===== src/rtl/multi_channel_ranging_controller.sv =====
// Round-robin ultrasonic ranging sequencer: trigger, echo timing, tagged result.
// Define NEAREST_TRACK_EN to add per-sweep nearest-target outputs.
module multi_channel_ranging_controller #(
  parameter int NUM_CH          = 4,
  parameter int CNT_W           = 16,
  parameter int TRIG_CYCLES     = 10,
  parameter int TIMEOUT_CYCLES  = 60000,
  parameter int COOLDOWN_CYCLES = 2000,
  localparam int CH_W = (NUM_CH > 1) ? $clog2(NUM_CH) : 1
) (
  input  logic              clk,
  input  logic              reset_n,
  input  logic              enable,
  input  logic [NUM_CH-1:0] ch_mask,
  input  logic [NUM_CH-1:0] echo_in,
  output logic [NUM_CH-1:0] trig_out,
  output logic              dist_valid,
  output logic [CNT_W-1:0]  dist_count,
  output logic [CH_W-1:0]   dist_ch,
  output logic              dist_timeout,
  output logic              busy
`ifdef NEAREST_TRACK_EN
  ,
  output logic [CNT_W-1:0]  nearest_count,
  output logic [CH_W-1:0]   nearest_ch,
  output logic              sweep_done
`endif
);

  localparam int TA = (TRIG_CYCLES > COOLDOWN_CYCLES)
                    ? TRIG_CYCLES : COOLDOWN_CYCLES;
  localparam int TM = (TA > TIMEOUT_CYCLES) ? TA : TIMEOUT_CYCLES;
  localparam int TMR_W = $clog2(TM + 1);

  localparam logic [TMR_W-1:0] TRIG_LAST = TMR_W'(TRIG_CYCLES - 1);
  localparam logic [TMR_W-1:0] WAIT_LAST = TMR_W'(TIMEOUT_CYCLES - 1);
  localparam logic [TMR_W-1:0] COOL_LAST = TMR_W'(COOLDOWN_CYCLES - 1);
  localparam logic [CNT_W-1:0] CNT_LIM   = CNT_W'(TIMEOUT_CYCLES);

  typedef enum logic [2:0] {
    S_IDLE,
    S_TRIG,
    S_WAIT,
    S_MEAS,
    S_STORE,
    S_COOL
  } state_t;

  state_t state, state_d;

  logic [NUM_CH-1:0] echo_m, echo_s;
  logic [CH_W-1:0]   ch, ch_d, pick, cand;
  logic              found;
  logic [TMR_W-1:0]  tmr;
  logic [CNT_W-1:0]  cnt;
  logic              echo_cur, echo_prev, echo_rise;
  logic              res_to;
  logic [CNT_W-1:0]  res_cnt;

  assign echo_cur  = echo_s[ch];
  assign echo_rise = echo_cur & ~echo_prev;
  assign ch_d      = (state == S_IDLE) ? pick : ch;
  assign busy      = (state != S_IDLE);

  // two-flop synchroniser on every raw echo pad
  always_ff @(posedge clk or negedge reset_n) begin
    if (!reset_n) begin
      echo_m <= '0;
      echo_s <= '0;
    end else begin
      echo_m <= echo_in;
      echo_s <= echo_m;
    end
  end

  // next enabled channel after the pointer, wrapping round
  always_comb begin
    pick  = ch;
    found = 1'b0;
    cand  = ch;
    for (int i = 1; i <= NUM_CH; i++) begin
      if (int'(ch) + i >= NUM_CH)
        cand = CH_W'(int'(ch) + i - NUM_CH);
      else
        cand = CH_W'(int'(ch) + i);
      if (!found && ch_mask[cand]) begin
        found = 1'b1;
        pick  = cand;
      end
    end
  end

  // result of the measurement that is about to be stored
  always_comb begin
    res_to  = (state == S_WAIT) | echo_cur;
    res_cnt = res_to ? '1 : cnt;
  end

  // state register
  always_ff @(posedge clk or negedge reset_n) begin
    if (!reset_n) state <= S_IDLE;
    else          state <= state_d;
  end

  // next-state decode
  always_comb begin
    state_d = state;
    unique case (state)
      S_IDLE:
        if (enable && (|ch_mask)) state_d = S_TRIG;
      S_TRIG:
        if (tmr == TRIG_LAST) state_d = S_WAIT;
      S_WAIT:
        if (echo_rise)              state_d = S_MEAS;
        else if (tmr == WAIT_LAST)  state_d = S_STORE;
      S_MEAS:
        if (!echo_cur || cnt >= CNT_LIM) state_d = S_STORE;
      S_STORE:
        state_d = S_COOL;
      S_COOL:
        if (tmr == COOL_LAST) state_d = S_IDLE;
      default:
        state_d = S_IDLE;
    endcase
  end

  // channel pointer, timers, echo counter and result registers
  always_ff @(posedge clk or negedge reset_n) begin
    if (!reset_n) begin
      ch           <= CH_W'(NUM_CH - 1);
      tmr          <= '0;
      cnt          <= '0;
      echo_prev    <= 1'b0;
      trig_out     <= '0;
      dist_valid   <= 1'b0;
      dist_count   <= '0;
      dist_ch      <= '0;
      dist_timeout <= 1'b0;
    end else begin
      echo_prev  <= echo_cur;
      dist_valid <= 1'b0;
      trig_out   <= '0;
      if (state_d == S_TRIG) begin
        ch             <= ch_d;
        trig_out[ch_d] <= 1'b1;
      end
      if (state_d == S_STORE) begin
        dist_valid   <= 1'b1;
        dist_count   <= res_cnt;
        dist_ch      <= ch;
        dist_timeout <= res_to;
      end
      if (state_d != state)
        tmr <= '0;
      else if (state inside {S_TRIG, S_WAIT, S_COOL})
        tmr <= tmr + 1'b1;
      if (state == S_WAIT && echo_rise)
        cnt <= CNT_W'(1);
      else if (state == S_MEAS && echo_cur && cnt < CNT_LIM)
        cnt <= cnt + 1'b1;
    end
  end

`ifdef NEAREST_TRACK_EN
  logic [CNT_W-1:0] run_cnt, best_cnt;
  logic [CH_W-1:0]  run_ch, best_ch, hi;
  logic             take, last;

  // running minimum and end-of-sweep detection
  always_comb begin
    hi = '0;
    for (int i = 0; i < NUM_CH; i++)
      if (ch_mask[i]) hi = CH_W'(i);
    take = !res_to &&
           (res_cnt < run_cnt ||
            (res_cnt == run_cnt && ch < run_ch));
    best_cnt = take ? res_cnt : run_cnt;
    best_ch  = take ? ch : run_ch;
    last     = (ch >= hi);
  end

  // publish the nearest target once per sweep
  always_ff @(posedge clk or negedge reset_n) begin
    if (!reset_n) begin
      run_cnt       <= '1;
      run_ch        <= '0;
      nearest_count <= '0;
      nearest_ch    <= '0;
      sweep_done    <= 1'b0;
    end else begin
      sweep_done <= 1'b0;
      if (state_d == S_STORE) begin
        if (last) begin
          nearest_count <= best_cnt;
          nearest_ch    <= best_ch;
          sweep_done    <= 1'b1;
          run_cnt       <= '1;
          run_ch        <= '0;
        end else begin
          run_cnt <= best_cnt;
          run_ch  <= best_ch;
        end
      end
    end
  end
`endif

endmodule


===== config.mk =====
export PLATFORM = asap7
export DESIGN_NAME = multi_channel_ranging_controller
export DESIGN_NICKNAME = d
export VERILOG_FILES = /design/src/rtl/multi_channel_ranging_controller.sv
export SDC_FILE = /design/constraint.sdc
export NUM_CORES = 1
export LEC_CHECK = 0
export BUFFER_PORTS_ARGS = -buffer_cell BUFx4_ASAP7_75t_R
export CAP_MARGIN = 20
export CORE_UTILIZATION = 55
export CORNER = TC
export CTS_CLUSTER_DIAMETER = 15
export DETAILED_ROUTE_END_ITERATION = 12
export PLACE_DENSITY = 0.84
export SYNTH_ARGS = -nofsm -noshare
export SYNTH_HDL_FRONTEND = slang
export SYNTH_SLANG_ARGS = --single-unit

===== constraint.sdc =====
# times in ps, capacitances in fF
create_clock -name clk -period 500 [get_ports clk]
set_clock_uncertainty 10 [all_clocks]
set_input_delay 25 -clock clk [delete_from_list [all_inputs] [get_ports clk]]
set_output_delay 25 -clock clk [all_outputs]
set_load 5 [all_outputs]

# --- Word level (Yosys, flattened, before mapping) ---
# Index checks and enable logic that the tools add are counted.
word_totals:
  reg_bits: 70
  in_bits: 11
  output_inout_bits: 25
  wordCells: 106
op_classes:
  addsub: 10
  n_lt_le_gt_ge: 13
  n_eq_ne: 11
  muxes: 38
  bitwise: 3
  n_reduce_logical: 19
op_table:
  columns: ["operator", "n"]
  rows:
  - ["$mux 16", 5]
  - ["$add 16x1->16 const B", 2]
  - ["$lt 2x3->1 const B", 6]
  - ["$mux 2", 9]
  - ["$mux 3", 6]
  - ["$pmux 3 s6", 1]
  - ["$eq 16x11->1 const B", 1]
  - ["$eq 16x16->1 const B", 1]
  - ["$eq 16x4->1 const B", 1]
  - ["$ge 16x16->1 const B", 1]
  - ["$lt 16x16->1 const B", 1]
  - ["$bmux 1 s2", 5]
  - ["$mux 1", 10]
  - ["$eq 3x3->1 const B", 3]
  - ["$ge 3x3->1 const B", 3]
  - ["$logic_and 1x1->1", 8]
  - ["$sub 2x1->2 const B", 4]
  - ["$add 2x2->3 const B", 2]
  - ["$eq 3x1->1 const B", 2]
  - ["$eq 3x2->1 const B", 2]
  - ["$reduce_bool 3->1", 2]
  - ["$add 2x3->4 const B", 1]
  - ["$ge 4x3->1 const B", 1]
  - ["$logic_not 1->1", 4]
  - ["12 further kinds", 13]

# --- Logic depth before layout (Yosys ltp) ---
# Gate-level depths: netlist of the first run.
depth:
  word_depth: 21
  ltp_mapped: 8
  mapped_depth_nobuf: 6

# --- Least setup slack after synthesis of the first run ---
# Ideal clock, no wire load.
synth_path:
  path_type: "flip-flop to flip-flop"
  startpoint: "register cnt[12]"
  endpoint: "register dist_count[10]"
  setup_time_ps: 19.0
  t_arrival_ps: 311.1
  path_slack_ps: 159.9
  path_stages_with_launch: 8
  path_buffers: 1
  synth_period_minus_slack_ps: 340.1
  cell_sequence: "DFFASRHQNx1 -> OA211x2 -> OA31x2 -> OA211x2 -> OR4x1 -> INVx2 -> BUFx6f -> OA21x2"
synth_via:
  elab_chain_len: 5
synth_rtl:
  columns: ["element", "line", "source"]
  rows:
  - ["from (decl)", "55", "logic [CNT_W-1:0] cnt;"]
  - ["from (signal assigned)", "160", "cnt <= cnt + 1'b1;"]
  - ["$ge 16x16->1", "117", "if (!echo_cur || cnt >= CNT_LIM) state_d = S_STORE;"]
  - ["$logic_or 1x1->1", "117", null]
  - ["$mux 3", "117", null]
  - ["$pmux 3 s6", "108", "unique case (state)"]
  - ["$eq 3x3->1", "147", "if (state_d == S_STORE) begin"]
  - ["to (signal assigned)", "149", "dist_count <= res_cnt;"]
  - ["to (decl)", "18", "output logic [CNT_W-1:0] dist_count,"]
# Every way passes these cells.
# A chain may end at the register's enable or synchronous reset.

# --- Worst setup path in the final report of the first run ---
layout_path:
  startpoint: "register ch[0]"
  endpoint: "register tmr[11]"
layout_via:
  elab_chain_len: 8
  elab_cells_between_ends: 11
  classes_between: "eq/ne (1); mux (6); bitwise (1); reduce/logical (3)"
layout_rtl:
  columns: ["element", "line", "source"]
  rows:
  - ["from (decl)", "52", "logic [CH_W-1:0] ch, ch_d, pick, cand;"]
  - ["from (signal assigned)", "130", "ch <= CH_W'(NUM_CH - 1);"]
  - ["from (signal assigned)", "144", "ch <= ch_d;"]
  - ["$bmux 1 s2 *", "60", "assign echo_cur = echo_s[ch];"]
  - ["$mux 1 (not written as such) *", "60", null]
  - ["$logic_not 1->1", "117", null]
  - ["$logic_or 1x1->1", "117", null]
  - ["$mux 3", "117", null]
  - ["$pmux 3 s6 *", "108", null]
  - ["$ne 3x3->1 *", "153", "if (state_d != state)"]
  - ["$mux 16 or $reduce_bool 2->1 (tied branches)", null, null]
  - ["to (signal assigned)", "156", "tmr <= tmr + 1'b1;"]
  - ["to (decl)", "54", "logic [TMR_W-1:0] tmr;"]
# Every way passes the cells marked *; elsewhere a longest branch is shown, timed or not. The select of a mux whose other input is x is not followed.

==> run metrics, run 1 <==
final worst path period share 0.786; MaxCap Viol Count 0; syn_area_per_cell 0.150 um^2; WL M2 ~340 um; Initial Util 0.568; number of warnings issued by yosys 1; cell taking the most area after synthesis DFFASRHQNx1; worst reg-to-reg path cell count 6; Final Util 0.673; die area around 140 um^2; DRC 0; status complete, no violations; total clock sinks 70; P&R area growth vs syn 18.6%; CTS Buffer Depth 2; Distinct cells, synth 37; total power 599 uW; FFs w/ async S/R, synth 1.00; CP Class register to register; IO Pins 36; first-pass GRT wire length roughly 1500 um; post-DR wirelength/cell 1.62 um; switch share 0.416; RSZ-0062 raised after global routing no; peak supply drop 3.89 mV; CP max FO 16; Placer Congestion 0.556; WHS 5.45 ps; library cell with the highest instance count after synthesis DFFASRHQNx1; Reg clk slew, reported paths 32 ps; Reg2Reg Setup Slack 107 ps; Pleak ~45 nW; post-synthesis sequential area ratio 0.487; clock group share of total power 0.150; R2R Path Start ch[0]; # diodes 0; port buffer count 35; # rows 36; fraction of layout cells with a size suffix above 1 0.349; cells along the critical path NAND2x1 > OA211x2 > OR2x2 > NAND3x1 > AO31x2 > AND3x2; wire length after detailed routing 913 um; logic gate share of total power 0.497; WP data required 536 ps; vias in the first global route ~3,400; Critical Path Source Type register; Placeable Area 96.1 um^2; ranking of synthesized cells by area DFFASRHQNx1 (49%), INVx1 (5.2%), OA21x2 (4.9%), XNOR2x2 (4.1%), OR3x1 (3.9%); post-route antenna net violation count 0; Synth Register Bits 70; Seq pwr share 0.354; RR Endpoint tmr[11]; FMAX 2540 MHz; Vias 3,663; die width roughly 12 um; HP Class primary input to register; Slew @ Worst Pin 206 ps; Post-CTS Resized 0; gr ovfl total 0; Die H 12.0 um; Post-Syn Area roughly 55 um^2; Setup crit start ch[0]; DR WL M3 451 um; Slew headroom 0.357; vias per cell 6.52; H-Tree Level Count 3; largest net degree at the start of global routing slightly below 50; CP endpoint tmr[11]; total track usage 0.0833; Total Nets Final a little under 500; root cell of the clock tree BUFx2; power density over the cells about 9300 nW/um^2; Synth Instances 363; final hold vios 0; top cell type's share of synthesized area 0.487; DR WL M4 100 um; Commonest cells post-synth DFFASRHQNx1 (70), INVx1 (65), OA21x2 (26); Critical Path Max Stage Delay 105 ps; fill count between 400 and 500; Crit path arrival time 429 ps; Top FF cell, synth DFFASRHQNx1; drt initial violations 130; Clock Latency Late Sink ~64 ps; Pre-antenna DRT Iters 4; Final min period 393 ps; CTS buffer count 9; Int Pwr roughly 350 uW; Slew Limit Fails 0; setup TNS 0 ps; net switching power about 250 uW; final-report setup violation count 0; detailed placement HPWL 631 um; critical path endpoint category register; CTS tree done; CP max-delay cell DFFASRHQNx1
==> cell families after synthesis <==
family / after synthesis / synth area share
compound gates: 60 / 0.134
xor+xnor: 23 / 0.0676
simple gates: 129 / 0.232
flops: 70 / 0.487
buf+inv: 80 / 0.0786
other cells: 1 / 0.000802
==> layout by cell type, fill, tap and decap left out, drive strengths merged, types with 7 or more instances in the layout <==
cell type	netlist	final
AO21	9	9
NOR2	9	9
AND2	20	20
TIEHI	1	70
DFFASRHQN	70	70
INV	66	69
XOR2	9	9
BUF	14	69
NAND2	8	8
OR4	15	15
OA21	26	26
AND4	7	7
OR3	24	24
XNOR2	14	14
AND3	26	26
==> worst max-delay path: cells and delay by family (launching register included) <==
| kind | cells | cell delay, ps |
|---|---|---|
| AND/OR/NAND/NOR | 4 | 145 |
| AO/OA/AOI/OAI | 2 | 108 |
| flip-flops | 1 | 105 |
==> what timing repair did <==
| action | CTS | global route |
|---|---|---|
| hold buffers | 16 | 4 |
| hold endpoints to repair | 72 | 11 |
| setup buffers | 0 | 0 |
==> power by group through the flow <==
| stage | Sequential, mW | Combinational (mW) | Clock (mW) |
|---|---|---|---|
| after floorplan | 0.210 | 0.237 | 0 |
| after global placement | 0.215 | 0.291 | 0 |
| after detailed placement | 0.217 | 0.294 | 0 |
| after CTS | 0.212 | 0.297 | 0.0904 |
| after global routing | 0.214 | 0.310 | 0.0959 |
| final | 0.212 | 0.297 | 0.0896 |
==> final cells by class <==
class                      count  area, um^2  area share
clock inverter                 3       0.233     0.00361
inverter                      66        2.90      0.0449
multi-input combinational    212        23.7       0.366
sequential                    70        26.5       0.410
tap                           72        2.10      0.0325
tie                           70        3.06      0.0474
clock buffer                  13        1.05      0.0162
timing repair buffer          56        5.12      0.0791
==> flip-flops by register name, indices dropped and copies added, names as in the netlist <==
signal,flops
ch,2
cnt,16
dist_ch,2
dist_count,16
dist_timeout,1
dist_valid,1
echo_m,4
echo_prev,1
echo_s,4
state,3
tmr,16
trig_out,4
==> worst min-delay path by stage <==
stage,depth (start not counted),slack [ps],endpoint,start
after floorplan,0,-12,ch[0],reset_n
after global placement,1,28,echo_m[2],echo_in[2]
after detailed placement,1,28,echo_m[0],echo_in[0]
after CTS,4,0.1,cnt[9],reset_n
after global routing,4,1,echo_m[3],echo_in[3]
final,4,5,echo_m[3],echo_in[3]
==> per-stage QoR <==
stage / instance area [um^2] / cells / worst slack [ps]
after floorplan: 57.5 / 432 / 160
after global placement: 61.9 / 526 / 120
after detailed placement: 61.9 / 526 / 114
after CTS: 64.4 / 558 / 109
after global routing: 64.7 / 562 / 97.7
final: 64.7 / 562 / 107
==> routing by layer <==
layer  share of wire  track usage  vias to the layer above
M1                 -            -                     1385
M2              0.37        0.196                     2040
M3              0.49        0.161                      214
M4              0.11       0.0290                       24
M5             0.023       0.0253                        0
M6                 0            0                        0
M7                 0            0                        -
Note: power is estimated with default switching activity, not from simulation.
==> run 2, diff against run 1 <==
--- a/config.mk
+++ b/config.mk
@@ -7,11 +7,11 @@
 export LEC_CHECK = 0
 export BUFFER_PORTS_ARGS = -buffer_cell BUFx4_ASAP7_75t_R
 export CAP_MARGIN = 20
-export CORE_UTILIZATION = 55
+export CORE_UTILIZATION = 54
 export CORNER = TC
 export CTS_CLUSTER_DIAMETER = 15
 export DETAILED_ROUTE_END_ITERATION = 12
-export PLACE_DENSITY = 0.84
+export PLACE_DENSITY = 0.86
 export SYNTH_ARGS = -nofsm -noshare
 export SYNTH_HDL_FRONTEND = slang
 export SYNTH_SLANG_ARGS = --single-unit
==> constraint.sdc (replaced) <==
# times in ps, capacitances in fF
create_clock -name clk -period 356 [get_ports clk]
set_clock_uncertainty 10 [all_clocks]
set_input_delay 17.8 -clock clk [delete_from_list [all_inputs] [get_ports clk]]
set_output_delay 17.8 -clock clk [all_outputs]
set_load 5 [all_outputs]
==> run 2 against run 1 <==
Net effect: setup slack worse by 99 ps; count of clock-buffer cells in the layout fell by 1; hold slack got worse by 1.6 ps; first-iteration DRC count decreased by 8.5%; clock power increased by 43%; non-clock buffer count up 25; sequential share of layout area is 1.4 points lower; via count rose by 1.1%; sequential cell count unchanged; global-route usage down 0.052 points; sequential power up 35%; largest power group unchanged.
==> run metrics, run 2 (same netlist as run 1, synthesis figures left out) <==
total clock sinks 70; post-DR wirelength/cell 1.59 um; post-route antenna net violation count 0; worst reg-to-reg path cell count 7; MaxCap Viol Count 0; DRC 0; Final Instance Area 67.0 um^2; HP Class primary input to async pin; largest net degree at the start of global routing 69; RR Endpoint dist_count[5]; detailed placement HPWL 667 um; # diodes 0; power density over the cells 12,900 nW/um^2; port buffer count 35; Placeable Area 97.1 um^2; Buf+Inv Stages, Crit Path 1; Worst path depth 7; status complete, no violations; P&R area growth vs syn 22.8%; CP max-delay cell DFFASRHQNx1; final-report setup violation count 0; CTS Buffer Depth 2; FMAX 2880 MHz; H-Tree Level Count 3; cells along the critical path OA211x2 > OA31x2 > OA211x2 > OR4x1 > BUFx3 > OR3x1 > OA21x2; CP max FO 15; Top Registers cnt: 16 flops, dist_count: 16 flops, tmr: 16 flops; IO Pins 36; Setup WS post-layout ~8.2 ps; Placer Congestion roughly 0.57; die area 145 um^2; delay-heaviest family, CP compound AO/OA/AOI/OAI gates; placed inst area 64.0 um^2; Total Nets Final between 500 and 600; drt initial violations 119; most frequent cells in the layout DFFASRHQNx1 (70), TIEHIx1 (70), INVx1 (65), BUFx4 (35), BUFx2 (30); fraction of layout cells with a size suffix above 1 0.379; vias per cell 6.32; CP Class register to register; Slew @ Worst Pin 118 ps; Reg clk slew, reported paths 34 ps; post-CTS setup buffer count 0; Pleak roughly 49 nW; gr ovfl total 0; DP Worst Slack roughly 15 ps; CTS tree done; Final min period around 350 ps; Crit path arrival time 398 ps; Critical Path Max Stage Delay between 70 and 80 ps; setup TNS 0 ps; Initial Util 0.562; Clock Latency Late Sink ~64 ps; final worst path period share 0.977; first-pass GRT wire length 1620 um; Pre-antenna DRT Iters 4; Slew Limit Fails 0; Cell Count, Final, Fillers Out roughly 600; wire length after detailed routing a little over 900 um; # rows 36; Reg2Reg Setup Slack ~8.2 ps; R2R Path Start cnt[10]; Die H 12.0 um; final hold vios 0; peak supply drop 5.49 mV; vias in the first global route 3,545; die width 12.0 um; CP dominant cell by count OA211x2; total track usage 0.0828; RSZ-0062 raised after global routing no; CTS buffer count 9; WP data required about 410 ps; Vias 3,705; Critical Path Source Type register; Slew headroom 0.632; critical path endpoint category register; Placed Cells 550; root cell of the clock tree BUFx2
[run 2: cell count changes in the layout (fill, tap and decap cells not counted)]
| cell | previous run | this run |
|---|---|---|
| BUFx2 | 32 | 30 |
| BUFx3 | 1 | 25 |
| BUFx8 | 1 | 3 |
[run 2: worst reg2reg max path: stages (launching register included)]
cell         delay, ps
DFFASRHQNx1         78
OA211x2             48
OA31x2              24
OA211x2             45
OR4x1               48
BUFx3               35
OR3x1               38
OA21x2              19
[run 2: stage by stage]
step                power [mW]  hold WS, ps   util
floorplan                0.627        -18.9      -
global placement         0.733         20.4  0.659
detailed placement       0.738         20.4  0.659
CTS                      0.867         2.31  0.690
global route             0.897        0.380  0.690
finish                   0.866         3.88  0.690
[run 2: layout make-up]
type                       count  area [um^2]
fill                         451         30.1
sequential                    70         26.5
multi-input combinational    212         23.7
timing repair buffer          81         7.39
tie                           70         3.06
inverter                      66         2.90
tap                           72         2.10
clock buffer                  12         1.08
clock inverter                 3        0.233
[run 2: what timing repair did]
action                     4_1_cts  5_1_grt
setup endpoints to repair        0        0
hold buffers                    21        0
hold endpoints to repair        72        0
[run 2: how the worst max path moves through the flow]
stage / startpoint / to / slack, ps
final: cnt[10] / dist_count[5] / 8
after global placement: cnt[10] / dist_count[4] / 19
after floorplan: cnt[12] / dist_count[10] / 16
after CTS: cnt[10] / dist_count[5] / 9
after detailed placement: cnt[10] / dist_count[5] / 15
after global routing: tmr[9] / tmr[5] / 0.1
[run 2: where the power goes]
group          internal (mW)  switching [mW]  leakage (nW)  total (mW)
Sequential             0.257          0.0295          11.1       0.286
Combinational          0.206           0.245          36.7       0.452
Clock                 0.0503          0.0779          1.42       0.128
Total                  0.513           0.353          49.3       0.866
[run 2: routing by layer]
layer / vias to the layer above / wire length (um) / global-route usage / share of wire
M1: 1434 / - / - / -
M2: 2024 / 358 / 0.192 / 0.38
M3: 219 / 463 / 0.164 / 0.50
M4: 28 / 81 / 0.0193 / 0.087
M5: 0 / 30 / 0.0306 / 0.032
M6: 0 / 0 / 0 / 0
M7: - / 0 / 0 / 0
